==> config.mk <==
export PLATFORM = asap7
export DESIGN_NAME = iter_shift_right
export DESIGN_NICKNAME = d
export VERILOG_FILES = /design/src/rtl/iter_shift_right_pkg.sv /design/src/rtl/iter_shift_right_step.sv /design/src/rtl/iter_shift_right.sv
export SDC_FILE = /design/constraint.sdc
export NUM_CORES = 1
export LEC_CHECK = 0
export ABC_CLOCK_PERIOD_IN_PS = 390
export BUFFER_PORTS_ARGS = -buffer_cell BUFx2_ASAP7_75t_R
export CAP_MARGIN = 20
export CELL_PAD_IN_SITES_DETAIL_PLACEMENT = 1
export CELL_PAD_IN_SITES_GLOBAL_PLACEMENT = 2
export CORE_MARGIN = 1
export CORE_UTILIZATION = 37
export CORNER = BC
export CTS_CLUSTER_DIAMETER = 50
export DETAILED_ROUTE_END_ITERATION = 7
export PLACE_DENSITY_LB_ADDON = 0.12
export SYNTH_ARGS = -nofsm -noshare
export SYNTH_HDL_FRONTEND = slang
export SYNTH_HIERARCHICAL = 1
export SYNTH_MINIMUM_KEEP_SIZE = 0
export SYNTH_SLANG_ARGS = --single-unit
==> constraint.sdc <==
# times in ps, capacitances in fF
create_clock -name clk -period 390 [get_ports clk]
set_clock_uncertainty 20 [all_clocks]
set_input_delay 0 -clock clk [delete_from_list [all_inputs] [get_ports clk]]
set_output_delay 0 -clock clk [all_outputs]
set_load 1 [all_outputs]
==> src/rtl/iter_shift_right_pkg.sv <==
// Shared definitions for the iterative right shifter: default widths and FSM state encoding.
package iter_shift_right_pkg;

    localparam int WIDTH_DEF   = 32;
    localparam int SHAMT_W_DEF = 5;

    typedef enum logic [1:0] {
        IDLE  = 2'd0,
        SHIFT = 2'd1,
        DONE  = 2'd2
    } state_t;

endpackage

==> src/rtl/iter_shift_right_step.sv <==
// One-bit right step: drops bit 0 and inserts the fill bit at the MSB, built bit by bit.
module shift_right_1 #(
    parameter int WIDTH = 32
) (
    input  logic [WIDTH-1:0] in,
    input  logic             fill,
    output logic [WIDTH-1:0] out
);

    genvar i;
    generate
        for (i = 0; i < WIDTH - 1; i++) begin : g_bit
            assign out[i] = in[i+1];
        end
    endgenerate

    assign out[WIDTH-1] = fill;

endmodule

==> src/rtl/iter_shift_right.sv <==
// Multi-cycle right shifter (srl/sra/srlv/srav): one bit per clock, Moore busy/done.
module iter_shift_right
    import iter_shift_right_pkg::*;
#(
    parameter int WIDTH   = WIDTH_DEF,
    parameter int SHAMT_W = SHAMT_W_DEF
) (
    input  logic               clk,
    input  logic               reset,
    input  logic               start,
    input  logic [WIDTH-1:0]   operand,
    input  logic [SHAMT_W-1:0] shamt,
    input  logic               arith,
    output logic               busy,
    output logic               done,
    output logic [WIDTH-1:0]   result
);

    state_t             state;
    logic [WIDTH-1:0]   shift_q;
    logic [WIDTH-1:0]   step_out;
    logic [SHAMT_W-1:0] cnt;
    logic               fill;

    shift_right_1 #(.WIDTH(WIDTH)) u_step (
        .in   (shift_q),
        .fill (fill),
        .out  (step_out)
    );

    // NOTE: sequential state uses non-blocking assignments so every register
    // samples pre-edge values, independent of statement order.
    always_ff @(posedge clk) begin
        if (reset) begin
            state   <= IDLE;
            shift_q <= '0;
            cnt     <= '0;
            fill    <= 1'b0;
        end else begin
            case (state)
                IDLE: begin
                    if (start) begin
                        shift_q <= operand;
                        cnt     <= shamt;
                        // Fill is frozen at acceptance so sra keeps replicating the original sign.
                        fill    <= arith & operand[WIDTH-1];
                        state   <= SHIFT;
                    end
                end
                SHIFT: begin
                    if (cnt != '0) begin
                        shift_q <= step_out;
                        cnt     <= cnt - SHAMT_W'(1);
                    end else begin
                        state <= DONE;
                    end
                end
                DONE:    state <= IDLE;
                default: state <= IDLE;
            endcase
        end
    end

    assign busy   = (state != IDLE);
    assign done   = (state == DONE);
    assign result = shift_q;

endmodule

After elaboration in Yosys (flattened, before gate mapping). Cells that the tools add are included.

Register bits: 40. Latch bits: 0. Memory bits (writable): 0. Memory bits (read-only): 0. Input port bits: 41. Output and inout bits: 34. Logic and storage cells: 27. Memories kept: 0.

Add/sub/neg operators: 1. Multiply operators: 0. Div/mod/pow operators: 0. $lt $le $gt $ge: 0. Eq/ne operators: 5. Shifts and indexed selects: 0. Muxes and demuxes: 9. Bitwise operators: 1. Reductions and logical operators: 7.

Operators by type and width (number): $mux 32 (2); $pmux 32 s2 (1); $mux 5 (2); $pmux 5 s2 (1); $ne 2x2->1 const B (3); $reduce_bool 5->1 (1); $sub 5x1->5 const B (1); $mux 2 (2); $pmux 2 s2 (1); $reduce_and 2->1 (2); $reduce_bool 2->1 (2); $reduce_and 3->1 (1); $eq 2x1->1 const B (1); $eq 2x2->1 const B (1); $logic_not 2->1 (1); $and 1x1->1 (1).

Depth between registers and ports, before layout. Gate-level depths: netlist of run 1.

Depth in word-level cells: 3. Mapped depth: 7. Gate-level depth less buffers: 4.

By module. The synthesis of run 1 kept the hierarchy.

By module, submodules not included: iter_shift_right (times used 1, cells each 275, area an instance 35.911 um^2, seq. area each 11.664 um^2); shift_right_1 (times used 1, cells each 32, area an instance 2.333 um^2, seq. area each 0.000 um^2).

Worst setup path before layout of run 1. OpenSTA, ideal clock, no wires.

Path type: register -> register. Start point: register state[1]. End point: register shift_q[0] (netlist: result[0]). Library setup time: 13.2 ps. Data arrival time: 152.2 ps. Data required time: 356.8 ps. Setup slack: 204.7 ps. Stages on the path, launching flop included: 7. Buffers on the path: 2. Clock period less this slack: 185.3 ps. Cell sequence: DFFHQNx1 -> INVx1 -> AO21x1 -> BUFx4f -> BUFx3 -> OA21x2 -> AOI211x1.

Cells in the longest elaborated chain, start to end: 3. Elaborated cells on any way between the ends: 7. Those cells by class: eq/ne: 3; mux: 1; reduce/logical: 3.

RTL lines: from (decl) (line iter_shift_right.sv:19) `state_t state;`; from (signal assigned) (line iter_shift_right.sv:35) `state <= IDLE;`; from (signal assigned) (line iter_shift_right.sv:47) `state <= SHIFT;`; from (signal assigned) (line iter_shift_right.sv:55) `state <= DONE;`; $eq 2x1->1 or $logic_not 2->1 (tied branches) (line iter_shift_right.sv:40) `case (state)`; $ne 2x2->1 (no source line) or $reduce_bool 2->1 (tied branches); $reduce_and 3->1 (no source line); to (signal assigned) (line iter_shift_right.sv:43) `shift_q <= operand;`; to (signal assigned) (line iter_shift_right.sv:52) `shift_q <= step_out;`; to (decl) (line iter_shift_right.sv:20) `logic [WIDTH-1:0] shift_q;`.

Parallel ways exist; a longest one is shown, timed or not. A chain may end at the register's enable or synchronous reset.

Worst setup path in the final report of run 1.
Start point: register state[0]. End point: register shift_q[25] (netlist: result[25]).

Same word-level chain as after synthesis.

==> results of run 1 <==
-- power breakdown --
part           leakage [nW]  switching [W]  total (W)  internal, W
registers              6.43      0.0000232   0.000225     0.000202
logic                  21.1       0.000143   0.000307     0.000165
clock network         0.489      0.0000507  0.0000886    0.0000380
-- Yosys cell counts, types with 2 or more instances --
library cell	n	area share (%)
BUFx2	46	8.8
DFFHQNx1	40	30
INVx1	39	4.5
AND3x1	37	8.5
AOI21x1	34	10
OA21x2	34	9.1
AOI211x1	31	14
BUFx3	5	1.1
BUFx6f	5	1.9
BUFx4f	4	1.2
OR3x1	4	0.91
AND4x1	3	0.80
AO21x1	3	0.69
AO32x1	3	0.91
NOR2x1	3	0.69
OR4x1	3	0.80
NAND2x1	2	0.46
-- per-stage QoR --
step                      area [um2]  cells  worst slack [ps]  total power, W
after floorplan                 38.2    307               205        0.000459
after global placement          41.0    399               101        0.000473
after detailed placement        41.0    399              98.8        0.000473
after CTS                       49.3    510              95.0        0.000605
after global routing            52.5    554              81.1        0.000646
final                           52.5    554              90.9        0.000621
-- sequential cells by signal (all words and copies together) (netlist names) --
register and count:
result 32, state 2, fill 1, cnt 5
-- area by class of cell --
class / instances / area (um2) / area share (%)
Multi-Input combinational cell: 166 / 19.6 / 37.3
Timing Repair Buffer: 227 / 16.7 / 31.8
Sequential cell: 40 / 11.7 / 22.2
Tap cell: 74 / 2.16 / 4.11
Inverter: 40 / 1.76 / 3.36
Clock buffer: 7 / 0.671 / 1.28
-- per-layer routing --
layer	vias up	share of wire, %
M1	1371	-
M2	1718	41
M3	126	49
M4	43	6.2
M5	0	3.7
M6	0	0
M7	-	0
-- placed cells by master, fill, tap and decap left out, drive strengths merged --
cell	n
BUF	234
NAND2	2
AO22	1
AOI221	1
AOI211	31
AND4	3
NOR2	4
AND3	38
OA21	34
INV	40
OR3	4
AOI21	34
DFFHQN	40
OA211	1
OR4	3
NAND3	1
AO32	3
AO21	3
NOR3	1
AND5	1
AND2	1
-- worst min-delay path: stages --
cell and delay [ps]:
BUFx2 10, BUFx2 12, BUFx2 12, AO22x1 15
BUFx2 12, AO32x1 13
-- worst max path at each step --
stage,end,cells past startpoint
after detailed placement,result[31],4
after floorplan,result[0],6
after CTS,result[25],7
final,result[25],7
after global routing,result[10],7
after global placement,result[31],4
-- what timing repair did --
item | CTS | global route
endpoints found under the hold margin | 39 | 13
hold buffers | 104 | 44
setup buffers | 0 | 0
-- logic make-up after synthesis --
| logic type | count (synthesis) | share of synthesized area [%] |
|---|---|---|
| AOI/OAI and AO/OA | 108 | 36.4 |
| and+or+nand+nor | 58 | 14.8 |
| DFF | 40 | 30.5 |
| buffers and inverters | 101 | 18.3 |
==> impl_metrics.ini, run 1 <==
[status]
status = finished clean

[die]
die_w_um = 12.2
coreArea_um2 = 101
pin_count = 75
core.rowCount = 37
dieArea_um2 = 148
chipHeight_um = 12.2
initial_core_util_pct = 37.9

[critical_path]
ff2ff_path_depth = 7
path_buf_inv = 4
crit_path_max_incr_delay_ps = 78
endpoint_kind = flop
r2r_start = state[0]
crit_fanout = 22
path_class = flop to flop
path_delay_family = buffers and inverters
critical_path_arrival_ps = 311
cp_common_cell = BUFx2
crit_start = state[0]
r2r-end = result[25]
path_cells = INVx2 > NAND2x1 > BUFx6f > AOI21x1 > BUFx2 > AOI211x1 > BUFx2
critPathSlowestCell = NAND2x1
required_ps = 402
reg2reg_slack_ps = 91
cp-start-kind = flop

[hold_path]
min_from = shamt[3]
min_path_type = input port to flop
hold_depth = 6
hold_path_end = cnt[3]

[global_route]
grt_pass1_vias = 3264
m4_usage_pct = 2.53
grt_busiest_layer = M2
globalRouteTotalUtil_pct = 7.33
grt_first_pass_wirelength_mm = 1.45
grt-ovfl-total = 0
m2_usage_pct = 15.9
global_route.usage.m3_pct = 15.1
grt_max_degree = 39

[cells_and_area]
antenna_cells = 0
drive_above_1_share_pct = 57.1
fin_nets = 521
post-route-util_pct = 52.0
syn2layout_area_growth_pct = 37.3
fillers = 819

[sta]
setup_viol = 0
period_needed_ps = 299
worst_pin_slew_ps = 157
relSlewSlack_pct = 51.0
fin_hold_ws_ps = 1.22
hold_viol = 0
maxSlewViolCount = 0
fmax_mhz = 3340
min_period_over_period_pct = 76.7
tns_ps = 0
grt_setup_unrepaired = no

[synth]
netlist_area_um2 = 38.2
ys_seq_elements = 40
ys.warnings.count = 33
ys_types = 28
avgSynthCellArea_um2 = 0.125
async_reset_ff_share_pct = 0
synth_cells = 307
yosysSeqAreaShare_pct = 30.5
synth_fp_nets = 348
synthFlopType = DFFHQNx1

[power]
ir_drop_mv = 2.82
p_leak_nw = 28.0
p_per_area_nw_per_um2 = 11800

[flow_run]
maxCapViolations = 0

[routing]
drt_iter0_markers = 28
wl_m4_um = 56
vias_per_cell = 5.88
wl_per_cell_um = 1.63
m3_length_um = 443
routed_wl_um = 902
antenna_left = 0
dr.pass1.iters = 3
wirelength_m2_um = 368
vias = 3258
drc_errors = 0

[clocking]
numCtsBuffers = 5
h-tree-depth = 2
root_buffer = BUFx2
cts_tree = built
cts_buffer_depth = 2
path_clk_slew_ps = 25
insertion_delay_ps = 40
clock-sinks = 40
ctsResizeCount = 0

[placement]
dpl.hpwl_um = 557
place.gp.congestion = 0.505
portBuffers = 74
Power figures use the tool's default switching activity.
==> inputs of run 2 (changes only) <==
--- a/config.mk
+++ b/config.mk
@@ -5,13 +5,13 @@
 export SDC_FILE = /design/constraint.sdc
 export NUM_CORES = 1
 export LEC_CHECK = 0
-export ABC_CLOCK_PERIOD_IN_PS = 390
+export ABC_CLOCK_PERIOD_IN_PS = 290
 export BUFFER_PORTS_ARGS = -buffer_cell BUFx2_ASAP7_75t_R
 export CAP_MARGIN = 20
 export CELL_PAD_IN_SITES_DETAIL_PLACEMENT = 1
 export CELL_PAD_IN_SITES_GLOBAL_PLACEMENT = 2
 export CORE_MARGIN = 1
-export CORE_UTILIZATION = 37
+export CORE_UTILIZATION = 34
 export CORNER = BC
 export CTS_CLUSTER_DIAMETER = 50
 export DETAILED_ROUTE_END_ITERATION = 7
==> constraint.sdc (replaced) <==
# times in ps, capacitances in fF
create_clock -name clk -period 290 [get_ports clk]
set_clock_uncertainty 20 [all_clocks]
set_input_delay 0 -clock clk [delete_from_list [all_inputs] [get_ports clk]]
set_output_delay 0 -clock clk [all_outputs]
set_load 1 [all_outputs]
==> impl_metrics.ini, run 2 (synthesized netlist as in run 1, its figures left out) <==
[status]
status = finished clean

[sta]
tns_ps = 0
grt_setup_unrepaired = no
setup_viol = 0
worst_pin_slew_ps = 91.2
maxSlewViolCount = 0
relSlewSlack_pct = 71.5
hold_viol = 0
fin_hold_ws_ps = 1.86
min_period_over_period_pct = 91.9
fmax_mhz = 3750
period_needed_ps = 266

[cells_and_area]
final_common_cell = BUFx2
antenna_cells = 0
largest_reg_flops = 32
syn2layout_area_growth_pct = 40.2
fillers = 848
drive_above_1_share_pct = 58.0
postLayoutCellArea_um2 = 53.6
fin_nets = 531
mostFrequentLayoutCells = BUFx2 (233), DFFHQNx1 (40), INVx1 (39)

[clocking]
cts_tree = built
root_buffer = BUFx2
path_clk_slew_ps = 28
insertion_delay_ps = 41
cts_setup_buffers = 0
cts_buffer_depth = 2
h-tree-depth = 2
ctsResizeCount = 0
numCtsBuffers = 5
clock-sinks = 40

[routing]
wl_per_cell_um = 1.74
antenna_left = 0
drt_iter0_markers = 37
vias = 3410
dr.pass1.iters = 4
vias_per_cell = 6.01
routed_wl_um = 986
drc_errors = 0

[die]
pin_count = 75
dieArea_um2 = 159
coreArea_um2 = 108
chipHeight_um = 12.6
core.rowCount = 38
die_w_um = 12.6
initial_core_util_pct = 35.4

[power]
p_per_area_nw_per_um2 = 16400
combinationalPowerShare_pct = 48.7
switchingPower_w = 0.000302
netSwitchingFraction_pct = 34.4
p_int_w = 0.000577
pwr-share-clk_pct = 17.4
p_leak_nw = 28.8
ir_drop_mv = 5.40
p_seq_share_pct = 33.9

[global_route]
grt-ovfl-total = 0
grt_max_degree = 41
grt_pass1_vias = 3386
globalRouteTotalUtil_pct = 7.61
grt_first_pass_wirelength_mm = 1.60

[critical_path]
path_cells = INVx2 > BUFx3 > NAND2x1 > BUFx3 > AO22x1 > BUFx2 > AO32x1 > BUFx2
critPathSlowestCell = DFFHQNx1
crit_fanout = 39
endpoint_kind = flop
path_class = flop to flop
crit_path_max_incr_delay_ps = 60
critical_path_arrival_ps = 281
required_ps = 305
cp-start-kind = flop

[hold_path]
min_path_type = input port to flop

[placement]
portBuffers = 74
place.gp.congestion = 0.513
dpl_cell_area_um2 = 41.5
dpl.hpwl_um = 577

[flow_run]
maxCapViolations = 0
## run 2: power by group through the flow
stage	sequential (W)	combinational, W	clock, W
after floorplan	0.000301	0.000316	0
after global placement	0.000306	0.000337	0
after detailed placement	0.000307	0.000337	0
after CTS	0.000298	0.000403	0.000156
after global routing	0.000301	0.000451	0.000162
final	0.000298	0.000428	0.000153
## run 2: repair_timing
action / in CTS / in global routing
hold buffers: 104 / 50
hold endpoints to repair: 39 / 28
endpoints found under the setup margin: 0 / 0
## run 2: final timing paths
check / slack (ps) / startpoint / cells after the start / end
worst max-delay path: 24 / state[0] / 8 / cnt[3]
worst min-delay path: 2 / operand[31] / 5 / result[31]
worst max register to register: 24 / state[0] / 8 / cnt[3]
worst min register to register: 23 / cnt[4] / 1 / state[1]
## run 2: area by class of cell
class                      instances  area, um2  share of cell area, %
inverter                          40       1.76                   3.29
tap                               76       2.22                   4.13
timing repair buffer             237       17.5                   32.6
clock buffer                       8      0.948                   1.77
multi-input combinational        166       19.6                   36.5
sequential                        40       11.7                   21.8
## run 2: layer usage
layer / up-vias / track usage (%) / routed length [um]
M7: - / 0 / 0
M1: 1392 / - / -
M4: 45 / 2.42 / 49
M5: 0 / 2.52 / 42
M2: 1853 / 15.7 / 389
M3: 120 / 16.2 / 504
M6: 0 / 0 / 0
## run 2: worst max-delay path, delay by kind of cell, from the launching register on
family / cells / cell delay (ps)
simple gates: 1 / 21
buf+inv: 5 / 99
flops: 1 / 60
compound gates: 2 / 42
## run 2: metrics by stage
| step | utilization [%] | total power (W) | setup slack [ps] | instances |
|---|---|---|---|---|
| floorplan | - | 0.000617 | 105 | 307 |
| global placement | 38.4 | 0.000643 | 51.5 | 405 |
| detailed placement | 38.4 | 0.000643 | 49.1 | 405 |
| CTS | 46.3 | 0.000857 | 36.0 | 517 |
| global route | 49.6 | 0.000914 | 19.2 | 567 |
| finish | 49.6 | 0.000879 | 23.5 | 567 |
==> inputs of run 3 (changes only) <==
--- a/config.mk
+++ b/config.mk
@@ -5,13 +5,14 @@
 export SDC_FILE = /design/constraint.sdc
 export NUM_CORES = 1
 export LEC_CHECK = 0
+export ABC_AREA = 1
 export ABC_CLOCK_PERIOD_IN_PS = 290
 export BUFFER_PORTS_ARGS = -buffer_cell BUFx2_ASAP7_75t_R
 export CAP_MARGIN = 20
 export CELL_PAD_IN_SITES_DETAIL_PLACEMENT = 1
 export CELL_PAD_IN_SITES_GLOBAL_PLACEMENT = 2
 export CORE_MARGIN = 1
-export CORE_UTILIZATION = 34
+export CORE_UTILIZATION = 33
 export CORNER = BC
 export CTS_CLUSTER_DIAMETER = 50
 export DETAILED_ROUTE_END_ITERATION = 7
==> constraint.sdc (replaced) <==
# times in ps, capacitances in fF
create_clock -name clk -period 290 [get_ports clk]
set_clock_uncertainty 20 [all_clocks]
set_input_delay 58 -clock clk [delete_from_list [all_inputs] [get_ports clk]]
set_output_delay 58 -clock clk [all_outputs]
set_load 1 [all_outputs]
==> impl_metrics.ini, run 3 <==
[cells_and_area]
final_common_cell = BUFx2
drive_above_1_share_pct = 32.4
mostFrequentLayoutCells = BUFx2 (76), NOR2x1 (57), INVx1 (42), OAI21x1 (42), DFFHQNx1 (40)
postLayoutCellArea_um2 = 44.2
syn2layout_area_growth_pct = 13.1
fin_nets = 423
largest_reg_flops = 32
post-route-util_pct = 37.7
antenna_cells = 0

[placement]
portBuffers = 74
place.gp.congestion = 0.500
dpl.hpwl_um = 589
place_ws_ps = 54.3
dpl_cell_area_um2 = 43.4

[global_route]
grt_pass1_vias = 2863
grt_max_degree = 41
grt_first_pass_wirelength_mm = 1.34
grt-ovfl-total = 0
globalRouteTotalUtil_pct = 6.31

[clocking]
numCtsBuffers = 5
cts_tree = built
path_clk_slew_ps = 18
insertion_delay_ps = 43
postCtsHoldBufs = 0
clock-sinks = 40
root_buffer = BUFx4
ctsResizeCount = 0
h-tree-depth = 2
cts_setup_buffers = 0
cts_buffer_depth = 2

[routing]
antenna_left = 0
dr.pass1.iters = 2
wl_per_cell_um = 1.79
vias = 2701
drt_iter0_markers = 15
routed_wl_um = 830
vias_per_cell = 5.83
drc_errors = 0

[power]
p_leak_nw = 24.5
p_per_area_nw_per_um2 = 17500
ir_drop_mv = 4.98
power_w = 0.000772

[die]
coreArea_um2 = 117
die_w_um = 12.9
initial_core_util_pct = 33.3
core.rowCount = 40
dieArea_um2 = 166
pin_count = 75
chipHeight_um = 12.9

[sta]
period_needed_ps = 250
maxSlewViolCount = 0
fmax_mhz = 4000
worst_pin_slew_ps = 81.9
tns_ps = 0
hold_viol = 0
setup_viol = 0
relSlewSlack_pct = 74.4
grt_setup_unrepaired = no
min_period_over_period_pct = 86.1
setup_ws_ps = 40.3

[synth]
synth_cells = 344
ys.warnings.count = 33
avgSynthCellArea_um2 = 0.114
async_reset_ff_share_pct = 0
yosysSeqAreaShare_pct = 29.9
synth_fp_nets = 385
ys_seq_elements = 40
synth_top_area_cell = DFFHQNx1
synthTopCellsByCount = NOR2x1 (57), BUFx2 (45), INVx1 (43), OAI21x1 (42), DFFHQNx1 (40)
synthTopCellsByArea = DFFHQNx1 (30%), NOR2x1 (13%), OAI21x1 (13%)
netlist_area_um2 = 39.1
synth.most_common_cell = NOR2x1
synth_top_area_share_pct = 29.9
ys_types = 20
synthFlopType = DFFHQNx1

[status]
status = finished clean

[critical_path]
cp-start-kind = flop
required_ps = 212
crit_fanout = 34
critical_path_arrival_ps = 172
path_class = flop to output pin
endpoint_kind = output pin
reg2reg_slack_ps = 57
r2r_start = state[1]
crit_start = state[0]

[flow_run]
maxCapViolations = 0

[hold_path]
min_from = arith
min_path_type = input port to flop
run 3: cells by family (layout without fill, tap and decap cells):
group           count (synthesis)  after routing  synth area share (%)
flops                          40             40                  29.9
compound gates                 82             82                  21.9
buf+inv                        98            137                  16.3
simple gates                  122            122                  31.1
xor+xnor                        2              2                 0.821
run 3: critical path, stage by stage, from the launching register on:
cell and delay (ps):
DFFHQNx1 45, INVx2 12, BUFx3 38, NOR2x1 13
BUFx2 17
run 3: final cells by class:
type | count | area (um2)
sequential | 40 | 11.7
clock buffer | 8 | 0.773
multi-input combinational | 206 | 21.0
timing repair buffer | 84 | 6.39
tap | 80 | 2.33
inverter | 45 | 2.01
fill | 777 | 73.0
run 3: final timing paths:
| path | cells past startpoint | to |
|---|---|---|
| worst max-delay path | 4 | done |
| worst min-delay path | 3 | fill |
| worst max register to register | 6 | result[3] |
| worst min register to register | 3 | result[0] |
run 3: report_power, final:
part	switching, W	leakage [nW]	internal [W]
combinational	0.000218	17.5	0.000142
sequential	0.0000155	6.43	0.000268
clock	0.0000701	0.554	0.0000585
total	0.000303	24.5	0.000468
run 3: layer usage:
metal / track usage (%) / vias up / wire length [um]
M3: 12.1 / 102 / 377
M2: 13.7 / 1427 / 354
M6: 0 / 0 / 0
M5: 2.50 / 0 / 40
M4: 2.63 / 44 / 57
M1: - / 1128 / -
M7: 0 / - / 0
run 3: metrics by stage:
stage          instances  hold slack (ps)
5_1_grt              463             16.6
4_1_cts              463             17.1
3_3_place_gp         455             28.3
2_1_floorplan        344             28.6
3_5_place_dp         455             28.6
6_report             463             17.4
